==> config.mk <==
export PLATFORM = asap7
export DESIGN_NAME = alu_arbiter
export DESIGN_NICKNAME = d
export VERILOG_FILES = /design/src/rtl/alu_arbiter.sv
export SDC_FILE = /design/constraint.sdc
export NUM_CORES = 1
export LEC_CHECK = 0
export ABC_CLOCK_PERIOD_IN_PS = 410
export BUFFER_PORTS_ARGS = -buffer_cell BUFx2_ASAP7_75t_R
export CAP_MARGIN = 0
export CORE_ASPECT_RATIO = 1.75
export CORE_UTILIZATION = 48
export CORNER = WC
export CTS_BUF_LIST = BUFx16f_ASAP7_75t_R
export DETAILED_ROUTE_END_ITERATION = 10
export GPL_TIMING_DRIVEN = 0
export PLACE_DENSITY = 0.82
export SYNTH_ARGS = -nofsm -noshare
export SYNTH_HDL_FRONTEND = slang
export SYNTH_SLANG_ARGS = --single-unit
==> constraint.sdc <==
# times in ps, capacitances in fF
create_clock -name clk -period 410 [get_ports clk]
set_clock_uncertainty 15 [all_clocks]
set_input_delay 20.5 -clock clk [delete_from_list [all_inputs] [get_ports clk]]
set_output_delay 20.5 -clock clk [all_outputs]
set_load 0.5 [all_outputs]
==> src/rtl/alu_arbiter.sv <==
// alu_arbiter: shares one external combinational ALU between two requesters.
// Round-robin arbitration in IDLE. Operands are registered before they drive the
// ALU, and the ALU result is registered before it is returned. Only one operation
// is in flight at a time, and its response goes to the requester that issued it.
//
// Ports:
//   clk, rst_n            clock and asynchronous active-low reset
//   rN_valid/rN_ready     request handshake for requester N (N = 0, 1)
//   rN_dataa/datab/ctr    request operands and ALU control code
//   rN_rsp_valid/ready    response handshake for requester N
//   rN_rsp_result/less/zero  registered ALU outputs (zero on the non-owner port)
//   alu_dataa/datab/ctr   to the ALU, driven from the operand registers
//   alu_result/less/zero  from the ALU
//   busy                  high whenever an operation is in flight
module alu_arbiter #(
  parameter int DATA_W = 32,
  parameter int CTR_W  = 4
) (
  input  logic              clk,
  input  logic              rst_n,
  input  logic              r0_valid,
  output logic              r0_ready,
  input  logic [DATA_W-1:0] r0_dataa,
  input  logic [DATA_W-1:0] r0_datab,
  input  logic [CTR_W-1:0]  r0_ctr,
  output logic              r0_rsp_valid,
  input  logic              r0_rsp_ready,
  output logic [DATA_W-1:0] r0_rsp_result,
  output logic              r0_rsp_less,
  output logic              r0_rsp_zero,
  input  logic              r1_valid,
  output logic              r1_ready,
  input  logic [DATA_W-1:0] r1_dataa,
  input  logic [DATA_W-1:0] r1_datab,
  input  logic [CTR_W-1:0]  r1_ctr,
  output logic              r1_rsp_valid,
  input  logic              r1_rsp_ready,
  output logic [DATA_W-1:0] r1_rsp_result,
  output logic              r1_rsp_less,
  output logic              r1_rsp_zero,
  output logic [DATA_W-1:0] alu_dataa,
  output logic [DATA_W-1:0] alu_datab,
  output logic [CTR_W-1:0]  alu_ctr,
  input  logic [DATA_W-1:0] alu_result,
  input  logic              alu_less,
  input  logic              alu_zero,
  output logic              busy
);

  typedef enum logic [1:0] {IDLE, ISSUE, RESP} state_t;

  state_t            state, state_nxt;
  logic              last_grant;
  logic              owner;
  logic              grant;
  logic              accept;
  logic              owner_rsp_ready;
  logic [DATA_W-1:0] op_a, op_b;
  logic [CTR_W-1:0]  op_ctr;
  logic [DATA_W-1:0] rsp_result;
  logic              rsp_less, rsp_zero;

  // Tie goes to the requester not served last; otherwise whoever is valid.
  always_comb begin
    if (r0_valid && r1_valid) grant = ~last_grant;
    else                      grant = r1_valid;
  end

  assign owner_rsp_ready = owner ? r1_rsp_ready : r0_rsp_ready;

  // State register
  always_ff @(posedge clk or negedge rst_n) begin
    if (!rst_n) state <= IDLE;
    else        state <= state_nxt;
  end

  // Next-state logic
  always_comb begin
    state_nxt = state;
    case (state)
      IDLE:    if (accept) state_nxt = ISSUE;
      ISSUE:   state_nxt = RESP;
      RESP:    if (owner_rsp_ready) state_nxt = IDLE;
      default: state_nxt = IDLE;
    endcase
  end

  // Output logic. Ready is also gated by rst_n so that handshakes are
  // suppressed while reset is held, even when a requester is valid.
  always_comb begin
    r0_ready      = rst_n && (state == IDLE) && r0_valid && !grant;
    r1_ready      = rst_n && (state == IDLE) && r1_valid &&  grant;
    accept        = r0_ready || r1_ready;
    r0_rsp_valid  = (state == RESP) && !owner;
    r1_rsp_valid  = (state == RESP) &&  owner;
    busy          = (state != IDLE);
    r0_rsp_result = owner ? '0 : rsp_result;
    r0_rsp_less   = !owner && rsp_less;
    r0_rsp_zero   = !owner && rsp_zero;
    r1_rsp_result = owner ? rsp_result : '0;
    r1_rsp_less   = owner && rsp_less;
    r1_rsp_zero   = owner && rsp_zero;
  end

  // Operand, ownership and response registers
  always_ff @(posedge clk or negedge rst_n) begin
    if (!rst_n) begin
      last_grant <= 1'b1;
      owner      <= 1'b0;
      op_a       <= '0;
      op_b       <= '0;
      op_ctr     <= '0;
      rsp_result <= '0;
      rsp_less   <= 1'b0;
      rsp_zero   <= 1'b0;
    end else begin
      if (accept) begin
        op_a       <= grant ? r1_dataa : r0_dataa;
        op_b       <= grant ? r1_datab : r0_datab;
        op_ctr     <= grant ? r1_ctr   : r0_ctr;
        owner      <= grant;
        last_grant <= grant;
      end
      if (state == ISSUE) begin
        rsp_result <= alu_result;
        rsp_less   <= alu_less;
        rsp_zero   <= alu_zero;
      end
    end
  end

  assign alu_dataa = op_a;
  assign alu_datab = op_b;
  assign alu_ctr   = op_ctr;

endmodule

==> asap7_excerpts/config.mk <==
# Some lines of asap7/config.mk
# The design's config.mk overrides what is set with ?=.
export DONT_USE_CELLS          = *x1p*_ASAP7* *xp*_ASAP7*
export DONT_USE_CELLS          += SDF* ICG*
export MIN_ROUTING_LAYER       ?= M2
export MIN_CLK_ROUTING_LAYER   ?= M4
export MAX_ROUTING_LAYER       ?= M7
==> asap7_excerpts/tech.lef <==
# Some lines of asap7/lef/asap7_tech_1x_201209.lef
LAYER M2
  TYPE ROUTING ;
  DIRECTION HORIZONTAL ;
  WIDTH 0.018 ;
  PITCH 0.045 0.036 ;
END M2
LAYER M3
  TYPE ROUTING ;
  DIRECTION VERTICAL ;
  PITCH 0.036 ;
  WIDTH 0.018 ;
END M3
LAYER M4
  TYPE ROUTING ;
  DIRECTION HORIZONTAL ;
  PITCH 0.048 ;
  WIDTH 0.024 ;
END M4
LAYER M5
  TYPE ROUTING ;
  DIRECTION VERTICAL ;
  PITCH 0.048 ;
  WIDTH 0.024 ;
END M5
LAYER M6
  TYPE ROUTING ;
  DIRECTION HORIZONTAL ;
  PITCH 0.064 ;
  WIDTH 0.032 ;
END M6
LAYER M7
  TYPE ROUTING ;
  DIRECTION VERTICAL ;
  PITCH 0.064 ;
  WIDTH 0.032 ;
  TYPE ROUTING ;
  DIRECTION VERTICAL ;
END M7
# Some lines of asap7/lef/asap7sc7p5t_28_R_1x_220121a.lef
SITE asap7sc7p5t
  CLASS CORE ;
  SIZE 0.054 BY 0.270 ;
END asap7sc7p5t
==> asap7_excerpts/setRC.tcl <==
# Some lines of asap7/setRC.tcl
# kohm/um and fF/um, for estimates until the routed wires are extracted.
set_layer_rc -layer M2 -resistance 4.62311E-02 -capacitance 1.84542E-01
set_layer_rc -layer M3 -resistance 3.63251E-02 -capacitance 1.53955E-01
set_layer_rc -layer M4 -resistance 2.03083E-02 -capacitance 1.89434E-01
set_layer_rc -layer M5 -resistance 1.93005E-02 -capacitance 1.71593E-01
set_layer_rc -layer M6 -resistance 1.18619E-02 -capacitance 1.76146E-01
set_layer_rc -layer M7 -resistance 1.25311E-02 -capacitance 1.47030E-01
set_wire_rc -signal -resistance 3.23151E-02 -capacitance 1.73323E-01
set_wire_rc -clock -resistance 5.13971E-02 -capacitance 1.44549E-01
==> asap7_excerpts/cells.lib <==
/* Parts of the Liberty data used for synthesis and timing (excerpt, values as in the source). It
   holds, for a selection of cell families, the type with the most total area after synthesis (run
   1). It also covers part of the worst setup path after synthesis (run 1). Some of that path's arcs
   have their delay table, in full. The other tables are samples, cut to their first index points.
   All files have the units and conditions of the first. Other cells, attributes and tables are
   omitted. */
/* asap7/lib/NLDM/asap7sc7p5t_AO_RVT_SS_nldm_211120.lib.gz */
library (asap7sc7p5t_AO_RVT_SS_nldm_211120) {
  delay_model : table_lookup;
  capacitive_load_unit (1,ff);
  leakage_power_unit : "1pW";
  time_unit : "1ps";
  voltage_unit : "1V";
  nom_temperature : 100;
  nom_voltage : 0.63;
  operating_conditions (PVT_0P63V_100C) {
    process : 1;
    temperature : 100;
    voltage : 0.63;
  }
  power_lut_template (power_template_7x7_x1) {
    variable_1 : input_transition_time;
    variable_2 : total_output_net_capacitance;
  }
  cell (AO221x1_ASAP7_75t_R) {
    area : 0.1458;
    leakage_power () {
      value : 1552.65;
    }
    pin (Y) {
      direction : output;
      function : "(A1 * A2) + (B1 * B2) + (C)";
      internal_power () {
        related_pin : "C";
        when : "(!A1 * !A2 * !B1 * !B2)";
        rise_power (power_template_7x7_x1) {
          index_1 ("5, 10");
          index_2 ("0.72, 1.44, 2.88");
          values ( \
            "0.0803944, 0.0831683, 0.0856545", \
            "0.0791177, 0.0819606, 0.0845403" \
          );
        }
      }
    }
    pin (A1) {
      direction : input;
      capacitance : 0.437155;
    }
    pin (A2) {
      direction : input;
      capacitance : 0.404668;
    }
    pin (B1) {
      direction : input;
      capacitance : 0.483656;
    }
    pin (B2) {
      direction : input;
      capacitance : 0.451061;
    }
    pin (C) {
      direction : input;
      capacitance : 0.447895;
    }
  }
}
/* asap7/lib/NLDM/asap7sc7p5t_INVBUF_RVT_SS_nldm_220122.lib.gz */
library (asap7sc7p5t_INVBUF_RVT_SS_nldm_211120) {
  lu_table_template (delay_template_7x7_x1) {
    variable_1 : input_net_transition;
    variable_2 : total_output_net_capacitance;
  }
  cell (BUFx4f_ASAP7_75t_R) {
    area : 0.11664;
    pin (Y) {
      direction : output;
      function : "A";
      timing () {
        related_pin : "A";
        timing_sense : positive_unate;
        timing_type : combinational;
        cell_rise (delay_template_7x7_x1) {
          index_1 ("5, 10, 20, 40, 80, 160, 320");
          index_2 ("2.88, 5.76, 11.52, 23.04, 46.08, 92.16, 184.32");
          values ( \
            "23.232, 28.4829, 38.1523, 56.8489, 93.9605, 167.982, 315.977", \
            "24.9774, 30.2299, 39.8975, 58.6257, 95.7434, 169.793, 317.769", \
            "28.7591, 34.0013, 43.5841, 62.3185, 99.4635, 173.523, 321.518", \
            "35.4443, 40.6857, 50.2583, 69.0199, 106.166, 180.227, 328.227", \
            "44.9828, 50.3963, 60.1132, 78.9645, 116.058, 190.084, 338.048", \
            "58.4166, 64.1339, 74.0234, 92.7523, 129.96, 203.861, 351.877", \
            "76.5729, 82.9155, 93.1392, 111.833, 148.79, 222.927, 371.324" \
          );
        }
      }
    }
    pin (A) {
      direction : input;
      capacitance : 0.948612;
    }
  }
}
/* asap7/lib/NLDM/asap7sc7p5t_OA_RVT_SS_nldm_211120.lib.gz */
library (asap7sc7p5t_OA_RVT_SS_nldm_211120) {
  lu_table_template (delay_template_7x7_x1) {
    variable_1 : input_net_transition;
    variable_2 : total_output_net_capacitance;
  }
  cell (OA21x2_ASAP7_75t_R) {
    area : 0.10206;
    leakage_power () {
      value : 2495.68;
    }
    pin (Y) {
      direction : output;
      function : "(A1 * B) + (A2 * B)";
      timing () {
        related_pin : "A2";
        timing_sense : positive_unate;
        timing_type : combinational;
        cell_rise (delay_template_7x7_x1) {
          index_1 ("5, 10, 20, 40, 80, 160, 320");
          index_2 ("1.44, 2.88, 5.76, 11.52, 23.04, 46.08, 92.16");
          values ( \
            "29.5848, 35.3592, 45.4641, 64.3641, 101.466, 175.329, 322.85", \
            "31.1378, 36.9426, 47.0642, 66.0335, 103.02, 176.994, 324.393", \
            "34.4244, 40.1702, 50.2731, 69.1992, 106.305, 180.182, 327.698", \
            "40.7443, 46.4653, 56.5357, 75.4078, 112.544, 186.43, 333.962", \
            "50.5105, 56.3339, 66.6191, 85.5884, 122.577, 196.467, 344.012", \
            "64.0367, 69.9439, 80.5234, 99.415, 136.62, 210.302, 357.714", \
            "82.2653, 89.0499, 99.8085, 118.842, 156.047, 230.186, 377.94" \
          );
        }
      }
    }
    pin (A1) {
      direction : input;
      capacitance : 0.513005;
    }
    pin (A2) {
      direction : input;
      capacitance : 0.542924;
    }
    pin (B) {
      direction : input;
      capacitance : 0.531608;
    }
  }
}
/* asap7/lib/NLDM/asap7sc7p5t_SEQ_RVT_SS_nldm_220123.lib */
library (asap7sc7p5t_SEQ_RVT_SS_nldm_220123) {
  power_lut_template (passive_power_template_7x1) {
    variable_1 : input_transition_time;
  }
  cell (DFFASRHQNx1_ASAP7_75t_R) {
    area : 0.37908;
    leakage_power () {
      value : 4004.39;
    }
    pin (QN) {
      direction : output;
      function : "IQN";
    }
    pin (CLK) {
      direction : input;
      capacitance : 0.433982;
      internal_power () {
        when : "(!D * !RESETN * !SETN * !QN)";
        rise_power (passive_power_template_7x1) {
          index_1 ("5, 10, 20");
          values ( \
            "0.212268, 0.210696, 0.208206" \
          );
        }
      }
    }
    pin (D) {
      direction : input;
      capacitance : 0.527811;
    }
    pin (RESETN) {
      direction : input;
      capacitance : 0.704025;
    }
    pin (SETN) {
      direction : input;
      capacitance : 1.02641;
    }
    ff (IQN,IQNN) {
      clear : "!SETN";
      clocked_on : "CLK";
      next_state : "!D";
      preset : "!RESETN";
    }
  }
}
/* asap7/lib/NLDM/asap7sc7p5t_SIMPLE_RVT_SS_nldm_211120.lib.gz */
library (asap7sc7p5t_SIMPLE_RVT_SS_nldm_211120) {
  cell (AND2x2_ASAP7_75t_R) {
    area : 0.08748;
    leakage_power () {
      value : 2258.46;
    }
    pin (Y) {
      direction : output;
      function : "(A * B)";
    }
    pin (A) {
      direction : input;
      capacitance : 0.447496;
    }
    pin (B) {
      direction : input;
      capacitance : 0.490388;
    }
  }
  cell (NOR2x1_ASAP7_75t_R) {
    area : 0.08748;
    leakage_power () {
      value : 1352.53;
    }
    pin (Y) {
      direction : output;
      function : "(!A * !B)";
    }
    pin (A) {
      direction : input;
      capacitance : 0.940205;
    }
    pin (B) {
      direction : input;
      capacitance : 0.955654;
    }
  }
}
# Use of the excerpt's cells after synthesis (run 1)
[synth_cell_usage]
columns = ["lib_cell", "count", "area_um2"]
rows = [
  ["DFFASRHQNx1", 106, 40.182],
  ["AO221x1", 68, 9.914],
  ["NOR2x1", 104, 9.098],
  ["OA21x2", 68, 6.940],
  ["AND2x2", 71, 6.211],
  ["BUFx4f", 3, 0.350],
  ["other types (12)", 167, 11.008],
  ["all cells", 587, 83.704],
]

# Cell delays on the worst setup path before layout (run 1)
# Ideal clock, no wire load.
[synth_path_start]
path_type = "register -> register"
launch_clock_arrival_ps = 0.0
[synth_arcs]
columns = ["lib_cell", "arc", "edge_in_out", "in_slew_ps", "output_load_fF", "cell_delay_ps"]
rows = [
  ["DFFASRHQNx1", "CLK->QN", "rise->rise", 0.0, 3.93, 103.3],
  ["AND3x2", "A->Y", "rise->rise", 76.2, 2.24, 63.3],
  ["OAI21x1", "B->Y", "rise->fall", 29.8, 4.08, 34.7],
  ["INVx2", "A->Y", "fall->rise", 47.2, 3.48, 29.9],
  ["BUFx4f", "A->Y", "rise->rise", 36.1, 5.83, 39.5],
  ["BUFx4f", "A->Y", "rise->rise", 27.0, 5.41, 35.7],
  ["OA21x2", "A2->Y", "rise->rise", 25.4, 0.53, 32.5],
]
[synth_capture]
arrival_ps = 338.9
t_required_ps = 361.0
setup_slack_ps = 22.2

==> results of run 1 <==
routing by layer:
| metal | wire length, µm | up-vias | global-route usage | share of wire |
|---|---|---|---|---|
| M4 | 363 | 163 | 0.06695 | 0.15 |
| M1 | - | 2935 | - | - |
| M5 | 170 | 0 | 0.05649 | 0.070 |
| M7 | 0 | - | 0 | 0 |
| M2 | 689 | 3931 | 0.2257 | 0.28 |
| M3 | 1198 | 645 | 0.2611 | 0.49 |
| M6 | 0 | 0 | 0 | 0 |
state kept, by name (all words and copies together) (netlist names), 2 cells and up:
register	count
alu_dataa	32
state	2
rsp_result	32
alu_datab	32
alu_ctr	4
cells in the final DEF, fill, tap and decap left out:
| cell | count |
|---|---|
| AO21x2 | 1 |
| OAI21x1 | 2 |
| INVx2 | 4 |
| DFFASRHQNx1 | 106 |
| AND3x2 | 1 |
| AO21x1 | 35 |
| BUFx5 | 1 |
| BUFx6f | 6 |
| NAND2x1 | 1 |
| NAND2x2 | 1 |
| INVx4 | 2 |
| BUFx3 | 5 |
| BUFx16f | 10 |
| AND3x1 | 2 |
| NOR2x1 | 104 |
| OAI22x1 | 2 |
| OR2x2 | 1 |
| AO221x1 | 68 |
| BUFx2 | 455 |
| BUFx4f | 6 |
| INVx6 | 1 |
| OA21x2 | 68 |
| AND2x2 | 71 |
| INVx1 | 74 |
| BUFx24 | 1 |
| TIEHIx1 | 106 |
cell usage after synthesis, drive strengths merged:
library cell / n / area share
DFFASRHQN: 106 / 0.48
NOR2: 104 / 0.11
INV: 74 / 0.039
AND2: 71 / 0.074
AO221: 68 / 0.12
OA21: 68 / 0.083
BUF: 49 / 0.046
AO21: 36 / 0.038
AND3: 3 / 0.0033
NAND2: 2 / 0.0021
OAI21: 2 / 0.0028
OAI22: 2 / 0.0035
OR2: 1 / 0.0010
TIEHI: 1 / 0.00052
worst min path at each step:
stage | from | to | slack [ps] | cells past startpoint
6_report | r0_datab[9] | alu_datab[9] | 0.9 | 3
2_1_floorplan | rst_n | last_grant | -37 | 0
3_3_place_gp | alu_result[26] | rsp_result[26] | 42 | 2
3_5_place_dp | rst_n | alu_datab[17] | 25 | 1
5_1_grt | r0_datab[10] | alu_datab[10] | 0.1 | 3
4_1_cts | r0_datab[8] | alu_datab[8] | 0.04 | 3
metrics by stage:
step                instance area [µm²]  setup slack [ps]  hold slack (ps)  TNS, ps  utilization
global route                      127.7            -1.245           0.1108   -1.685       0.7438
detailed placement                115.9            -69.61            25.01    -3428       0.6748
floorplan                         88.30             22.16           -37.34        0            -
finish                            127.7            -1.674           0.8928   -1.674       0.7438
global placement                  115.1            -324.0            41.73   -21777       0.6702
CTS                               126.8             1.971          0.03617        0       0.7383
critical path, cell delays in order:
cell     delay, ps
BUFx2           24
BUFx5           33
BUFx2           41
BUFx24          51
AND3x2          49
OAI21x1         25
BUFx3           44
BUFx2           45
AO221x1         42
OA21x2          33
power breakdown:
part | internal (mW) | total [mW] | switching, mW | leakage [nW]
combinational | 0.370 | 0.679 | 0.308 | 979
sequential | 0.423 | 0.497 | 0.0737 | 267
clock | 0.122 | 0.212 | 0.0892 | 70.0
total | 0.916 | 1.39 | 0.471 | 1320
cells by family (layout without fill, tap and decap cells):
group	Yosys count	after routing	share of synthesized area
simple gates	181	181	0.1893
compound gates	176	176	0.2453
buf+inv	123	565	0.08483
flops	106	106	0.4801
other cells	1	106	0.0005226
area by class of cell:
cell class / count / share of cell area
flip-flops and latches: 106 / 0.3146
inverters: 74 / 0.02580
multi-input cells: 357 / 0.2854
clock buffers: 9 / 0.02261
well taps: 128 / 0.02923
tie cells: 106 / 0.03631
clock inverters: 7 / 0.003653
repair buffers: 426 / 0.2497
plain buffers: 49 / 0.03265
repair_timing:
action                                  in CTS  in global routing
gates resized for setup                     13                  8
pin swaps                                    0                  0
hold buffers                                96                  6
setup buffers                                4                  2
hold endpoints to repair                    88                  6
endpoints found under the setup margin     102                 77
==> qor.yml, run 1 <==
clockRootBuffer: "BUFx16f"
ff2ff_path_depth: 6
detail-route-antenna-nets: 0
p_total_mw: 1.388
cts_buffers: 9
multi_input_area_um2: 36.45
htreeDepth: 3
drt-vias-per-instance: 6.081
routabilityCongestion: 0.5774
end_kind: "flop"
cp-endpoint: "alu_dataa[1]"
finalMaxSlewViolations: 0
ys_warn_count: 1
tightest_slew_ps: 189.5
grt_usage: 0.1246
gr-total-overflow: 0
grt_pass1_wl_mm: 3.765
crit_path_start_kind: "input port"
irDropWorstVdd_v: 0.004581
drt-total-wl_mm: 2.422
regArea_um2: 40.18
criticalPathCategory: "input port to flop"
setup_viol: 1
worstReg2RegEnd: "alu_dataa[1]"
critPathMaxFanout: 46
num_rows: 64
clk_pin_slew_ps: 18
dieWidth_um: 11.98
drtPass1Iterations: 4
yosysUniqueCellTypes: 18
initial_utilization: 0.4875
drive_above_1_share: 0.5591
power_density_nw_per_um2: 10870
fin_ws_ps: -1.674
die_h_um: 19.47
avgSynthCellArea_um2: 0.1426
max-cap-violations: 0
finalCritPeriodShare: 1.004
fin_nets: 1305
grt_pass1_vias: 7598
regToRegStartpoint: "last_grant"
synth_seq_cells: 106
wl_per_cell_um: 1.919
outcome: "finished with violations"
clock_sinks: 106
core_um2: 171.7
cts_tree: "done"
clk_path_buf_depth: 2
nFillCells: 870
reg2reg_slack_ps: 8
max_slew_margin: 0.4080
dp_hpwl_mm: 1.923
required_ps: 426
violations: "setup timing"
netlist_instances: 587
p_leak_nw: 1316
hold_viol_final: 0
final_cells: 1262
syn_to_final_growth_pct: 52.57
timing.fmax_mhz: 2429
diodes: 0
design.portCount: 317
hold_path.class: "input port to flop"
fin_crit_ps: 411.7
grt_max_degree: 47
crit_start: "rst_n"
drc: 0
cp_data_arrival_time_ps: 428
place_inst: 1138
die_area_um2: 233.3
syn_area_um2: 83.70
port_buffers: 316
seq_area_frac_synth: 0.4801
clock_latency_ps: 66
vias: 7674
drtIter0Drc: 153
Note: power is estimated with default switching activity, not from simulation.
==> run 2: changes to the inputs <==
--- a/config.mk
+++ b/config.mk
@@ -18,3 +18,4 @@
 export SYNTH_ARGS = -nofsm -noshare
 export SYNTH_HDL_FRONTEND = slang
 export SYNTH_SLANG_ARGS = --single-unit
+export TNS_END_PERCENT = 50
==> constraint.sdc (replaced) <==
# times in ps, capacitances in fF
create_clock -name clk -period 410 [get_ports clk]
set_clock_uncertainty 15 [all_clocks]
set_input_delay 41 -clock clk [delete_from_list [all_inputs] [get_ports clk]]
set_output_delay 41 -clock clk [all_outputs]
set_load 0.5 [all_outputs]
==> qor.yml, run 2 (synthesized netlist as in run 1, its figures left out) <==
place_inst: 1138
dieWidth_um: 11.98
p_total_mw: 1.387
die_h_um: 19.47
port_buffers: 316
design.portCount: 317
setup_viol: 0
clock_sinks: 106
cts_tree: "done"
final_util: 0.7202
p_leak_nw: 1266
syn_to_final_growth_pct: 47.73
grt_pass1_vias: 7272
detail-route-antenna-nets: 0
core_um2: 171.7
critPathMaxFanout: 10
outcome: "completed"
crit_start: "owner"
wl_m2_um: 665
num_rows: 64
wl_per_cell_um: 1.953
final_common_cell: "BUFx2"
drive_above_1_share: 0.5358
clk_path_buf_depth: 2
fin_nets: 1246
required_ps: 354
diodes: 0
fin_crit_ps: 398.8
clk_pin_slew_ps: 18
max_slew_margin: 0.4180
vias: 7348
clockRootBuffer: "BUFx16f"
power_density_nw_per_um2: 11210
reg2reg_slack_ps: 15
tightest_slew_ps: 186.2
drt-vias-per-instance: 6.108
tns_ps: 0
drt-total-wl_mm: 2.349
final_cell_mix: "395 x BUFx2, 106 x DFFASRHQNx1, 106 x TIEHIx1"
crit_path_frequent_cell: "BUFx6f"
cts_buffers: 9
cpMaxStageDelayCell: "DFFASRHQNx1"
final_cells: 1203
critPathMaxStageDelay_ps: 97
finalMaxSlewViolations: 0
irDropWorstVdd_v: 0.004811
drtPass1Iterations: 4
grt_usage: 0.1215
clock_latency_ps: 67
use_m2: 0.2192
initial_utilization: 0.4875
crit_family: "buffers and inverters"
htreeDepth: 3
drc: 0
routabilityCongestion: 0.5774
m4_length_um: 360
holdWs_ps: 8.441
timing.fmax_mhz: 2508
end_kind: "output pin"
crit_path_start_kind: "flop"
cp_data_arrival_time_ps: 343
worstPathCellList: "BUFx6f -> INVx5 -> BUFx6f -> NOR2x1 -> BUFx2"
grt_pass1_wl_mm: 3.655
die_area_um2: 233.3
grt_max_degree: 34
rsz0062_at_grt: "yes"
worstReg2RegEnd: "alu_datab[2]"
dp_hpwl_mm: 1.923
max-cap-violations: 0
gr-total-overflow: 0
grt.busiest_layer: "M3"
criticalPathCategory: "flop to output pin"
hold_viol_final: 0
hold_path.class: "input port to asynchronous set/reset pin"
grtUsagem4: 0.06829
drtIter0Drc: 146
finalCritPeriodShare: 0.9727
regToRegStartpoint: "last_grant"
m3_usage: 0.2525
dr_wl_m3_mm: 1.163
cp_num_buf_inv: 4
ff2ff_path_depth: 6
run 2: metrics by stage:
step                instance area [µm²]  setup slack [ps]
floorplan                         88.30             22.16
global placement                  115.1            -344.5
global route                      123.7            -1.006
CTS                               123.1            0.9478
finish                            123.7             11.20
detailed placement                115.9            -90.11
run 2: worst max path at each step:
stage	endpoint	slack, ps	cells past startpoint
2_1_floorplan	alu_dataa[22]	22	6
3_3_place_gp	alu_dataa[28]	-344	7
3_5_place_dp	alu_dataa[22]	-90	8
4_1_cts	r1_rsp_result[25]	0.9	4
5_1_grt	alu_datab[1]	-1	6
6_report	r0_rsp_result[18]	11	5
run 2: tightest hold or removal path, stage by stage:
cell,delay [ps]
BUFx2,21
BUFx6f,28
BUFx16f,34
run 2: area by class of cell:
type	count	area (µm²)
clock buffers	9	2.887
fillers	917	48.04
flip-flops and latches	106	40.18
plain buffers	49	4.257
clock inverters	7	0.4666
repair buffers	367	27.72
tie cells	106	4.636
multi-input cells	357	36.45
inverters	74	3.324
well taps	128	3.732
run 2: metal layers:
layer  up-vias  share of wire
M3         603           0.50
M2        3774           0.28
M5           0          0.068
M6           0              0
M4         154           0.15
M7           -              0
M1        2817              -
run 2: power by group:
part / internal [mW] / switching, mW
Combinational: 0.372 / 0.305
Clock: 0.122 / 0.0899
Sequential: 0.423 / 0.0733
run 2: what timing repair did:
item                                   CTS  global route
setup endpoints to repair              132            77
endpoints found under the hold margin   63             0
hold buffers                            37             0
cloned                                   1             0
setup buffers                            5             6
pin swaps                                1             0
resized for setup                       20             8
==> run 3: changes to the inputs <==
--- a/config.mk
+++ b/config.mk
@@ -9,12 +9,12 @@
 export BUFFER_PORTS_ARGS = -buffer_cell BUFx2_ASAP7_75t_R
 export CAP_MARGIN = 0
 export CORE_ASPECT_RATIO = 1.75
-export CORE_UTILIZATION = 48
+export CORE_UTILIZATION = 49
 export CORNER = WC
-export CTS_BUF_LIST = BUFx16f_ASAP7_75t_R
+export CTS_BUF_LIST = BUFx2_ASAP7_75t_R BUFx4_ASAP7_75t_R BUFx8_ASAP7_75t_R
 export DETAILED_ROUTE_END_ITERATION = 10
 export GPL_TIMING_DRIVEN = 0
-export PLACE_DENSITY = 0.82
+export PLACE_DENSITY = 0.83
 export SYNTH_ARGS = -nofsm -noshare
 export SYNTH_HDL_FRONTEND = slang
 export SYNTH_SLANG_ARGS = --single-unit
==> qor.yml, run 3 (synthesized netlist as in run 1, its figures left out) <==
reg2reg_slack_ps: 0.2
worstPathCellList: "BUFx6f -> INVx8 -> BUFx12f -> NOR2x2 -> BUFx3"
timing.fmax_mhz: 2390
hold_path.class: "input port to flop"
cp_data_arrival_time_ps: 362
grt_pass1_vias: 7810
grt_pass1_wl_mm: 3.842
core_um2: 167.2
cts_buffers: 9
die_area_um2: 229.1
clockRootBuffer: "BUFx4"
clk_pin_slew_ps: 49
routabilityCongestion: 0.5784
holdWs_ps: 4.181
max_slew_margin: 0.2831
pre_cts_ws_ps: -91.55
fin_nets: 1411
dieWidth_um: 11.88
tns_ps: -191.4
criticalPathCategory: "flop to output pin"
design.portCount: 317
p_leak_nw: 1453
fin_crit_ps: 418.4
final_util: 0.8183
clock_latency_ps: 99
final_cell_mix: "520 x BUFx2, 106 x DFFASRHQNx1, 106 x TIEHIx1"
crit_family: "buffers and inverters"
detail-route-antenna-nets: 0
drc: 0
critPathMaxFanout: 7
drt-vias-per-instance: 6.284
critPathMaxStageDelay_ps: 107
fin_ws_ps: -8.387
max-cap-violations: 0
drt-total-wl_mm: 2.796
port_buffers: 316
die_h_um: 19.29
nFillCells: 691
wl_per_cell_um: 2.048
diodes: 0
final_cells: 1365
hold_viol_final: 0
drtPass1Iterations: 4
clock_sinks: 106
place_inst: 1136
drive_above_1_share: 0.6102
p_total_mw: 1.406
cpMaxStageDelayCell: "DFFASRHQNx1"
syn_to_final_growth_pct: 63.44
setup_viol: 36
grt_usage: 0.1325
rsz0062_at_grt: "yes"
crit_path_start_kind: "flop"
cts_tree: "done"
grt_max_degree: 41
vias: 8577
initial_utilization: 0.5007
htreeDepth: 3
power_density_nw_per_um2: 10280
irDropWorstVdd_v: 0.006609
drtIter0Drc: 179
clk_path_buf_depth: 2
required_ps: 354
finalCritPeriodShare: 1.020
violations: "setup timing"
outcome: "finished with violations"
gr-total-overflow: 0
stdcell_area_um2: 136.8
dp_hpwl_mm: 1.867
tightest_slew_ps: 229.4
num_rows: 63
end_kind: "output pin"
final_common_cell: "BUFx2"
cp_num_buf_inv: 4
finalMaxSlewViolations: 0
detailed_place.area_um2: 115.7
-- run 3: timing repair --
action,in CTS,in global routing
setup buffers,11,0
cloned,4,0
hold buffers,151,48
endpoints found under the hold margin,156,48
pin swaps,1,1
endpoints found under the setup margin,136,147
resized for setup,82,24
-- run 3: cell type report --
class | instances | area, µm² | area share
inverter | 74 | 3.353 | 0.02451
timing repair buffer | 531 | 40.53 | 0.2963
sequential | 106 | 40.18 | 0.2937
tap | 126 | 3.674 | 0.02686
timing repair inverter | 1 | 0.1021 | 0.0007460
clock inverter | 6 | 1.035 | 0.007567
clock buffer | 9 | 0.9185 | 0.006714
buffer | 49 | 4.986 | 0.03645
multi-input combinational | 357 | 37.38 | 0.2733
tie | 106 | 4.636 | 0.03389
-- run 3: final timing paths --
check,endpoint,from,cells after the start
max,r0_rsp_result[18],owner,5
min,alu_dataa[3],r1_dataa[3],4
max reg2reg,alu_datab[13],last_grant,6
min reg2reg,last_grant,last_grant,1
max in group asynchronous,last_grant,rst_n,5
min in group asynchronous,alu_datab[27],rst_n,3
-- run 3: power breakdown --
| group | internal, mW | switching (mW) | total, mW |
|---|---|---|---|
| combinational | 0.437 | 0.341 | 0.780 |
| sequential | 0.419 | 0.0827 | 0.502 |
| clock | 0.0391 | 0.0848 | 0.124 |
-- run 3: per-layer routing --
metal	vias to the layer above	GRT usage	wire, µm
M5	2	0.05249	170
M6	0	0	3
M4	188	0.07265	449
M2	4371	0.2362	722
M7	-	0	0
M3	870	0.2868	1449
M1	3146	-	-
-- run 3: tightest hold or removal path: cells and delay by family --
| kind | cells | cell delay, ps |
|---|---|---|
| buffers and inverters | 1 | 22 |
| AND/OR/NAND/NOR | 1 | 27 |
| AO/OA/AOI/OAI | 2 | 59 |
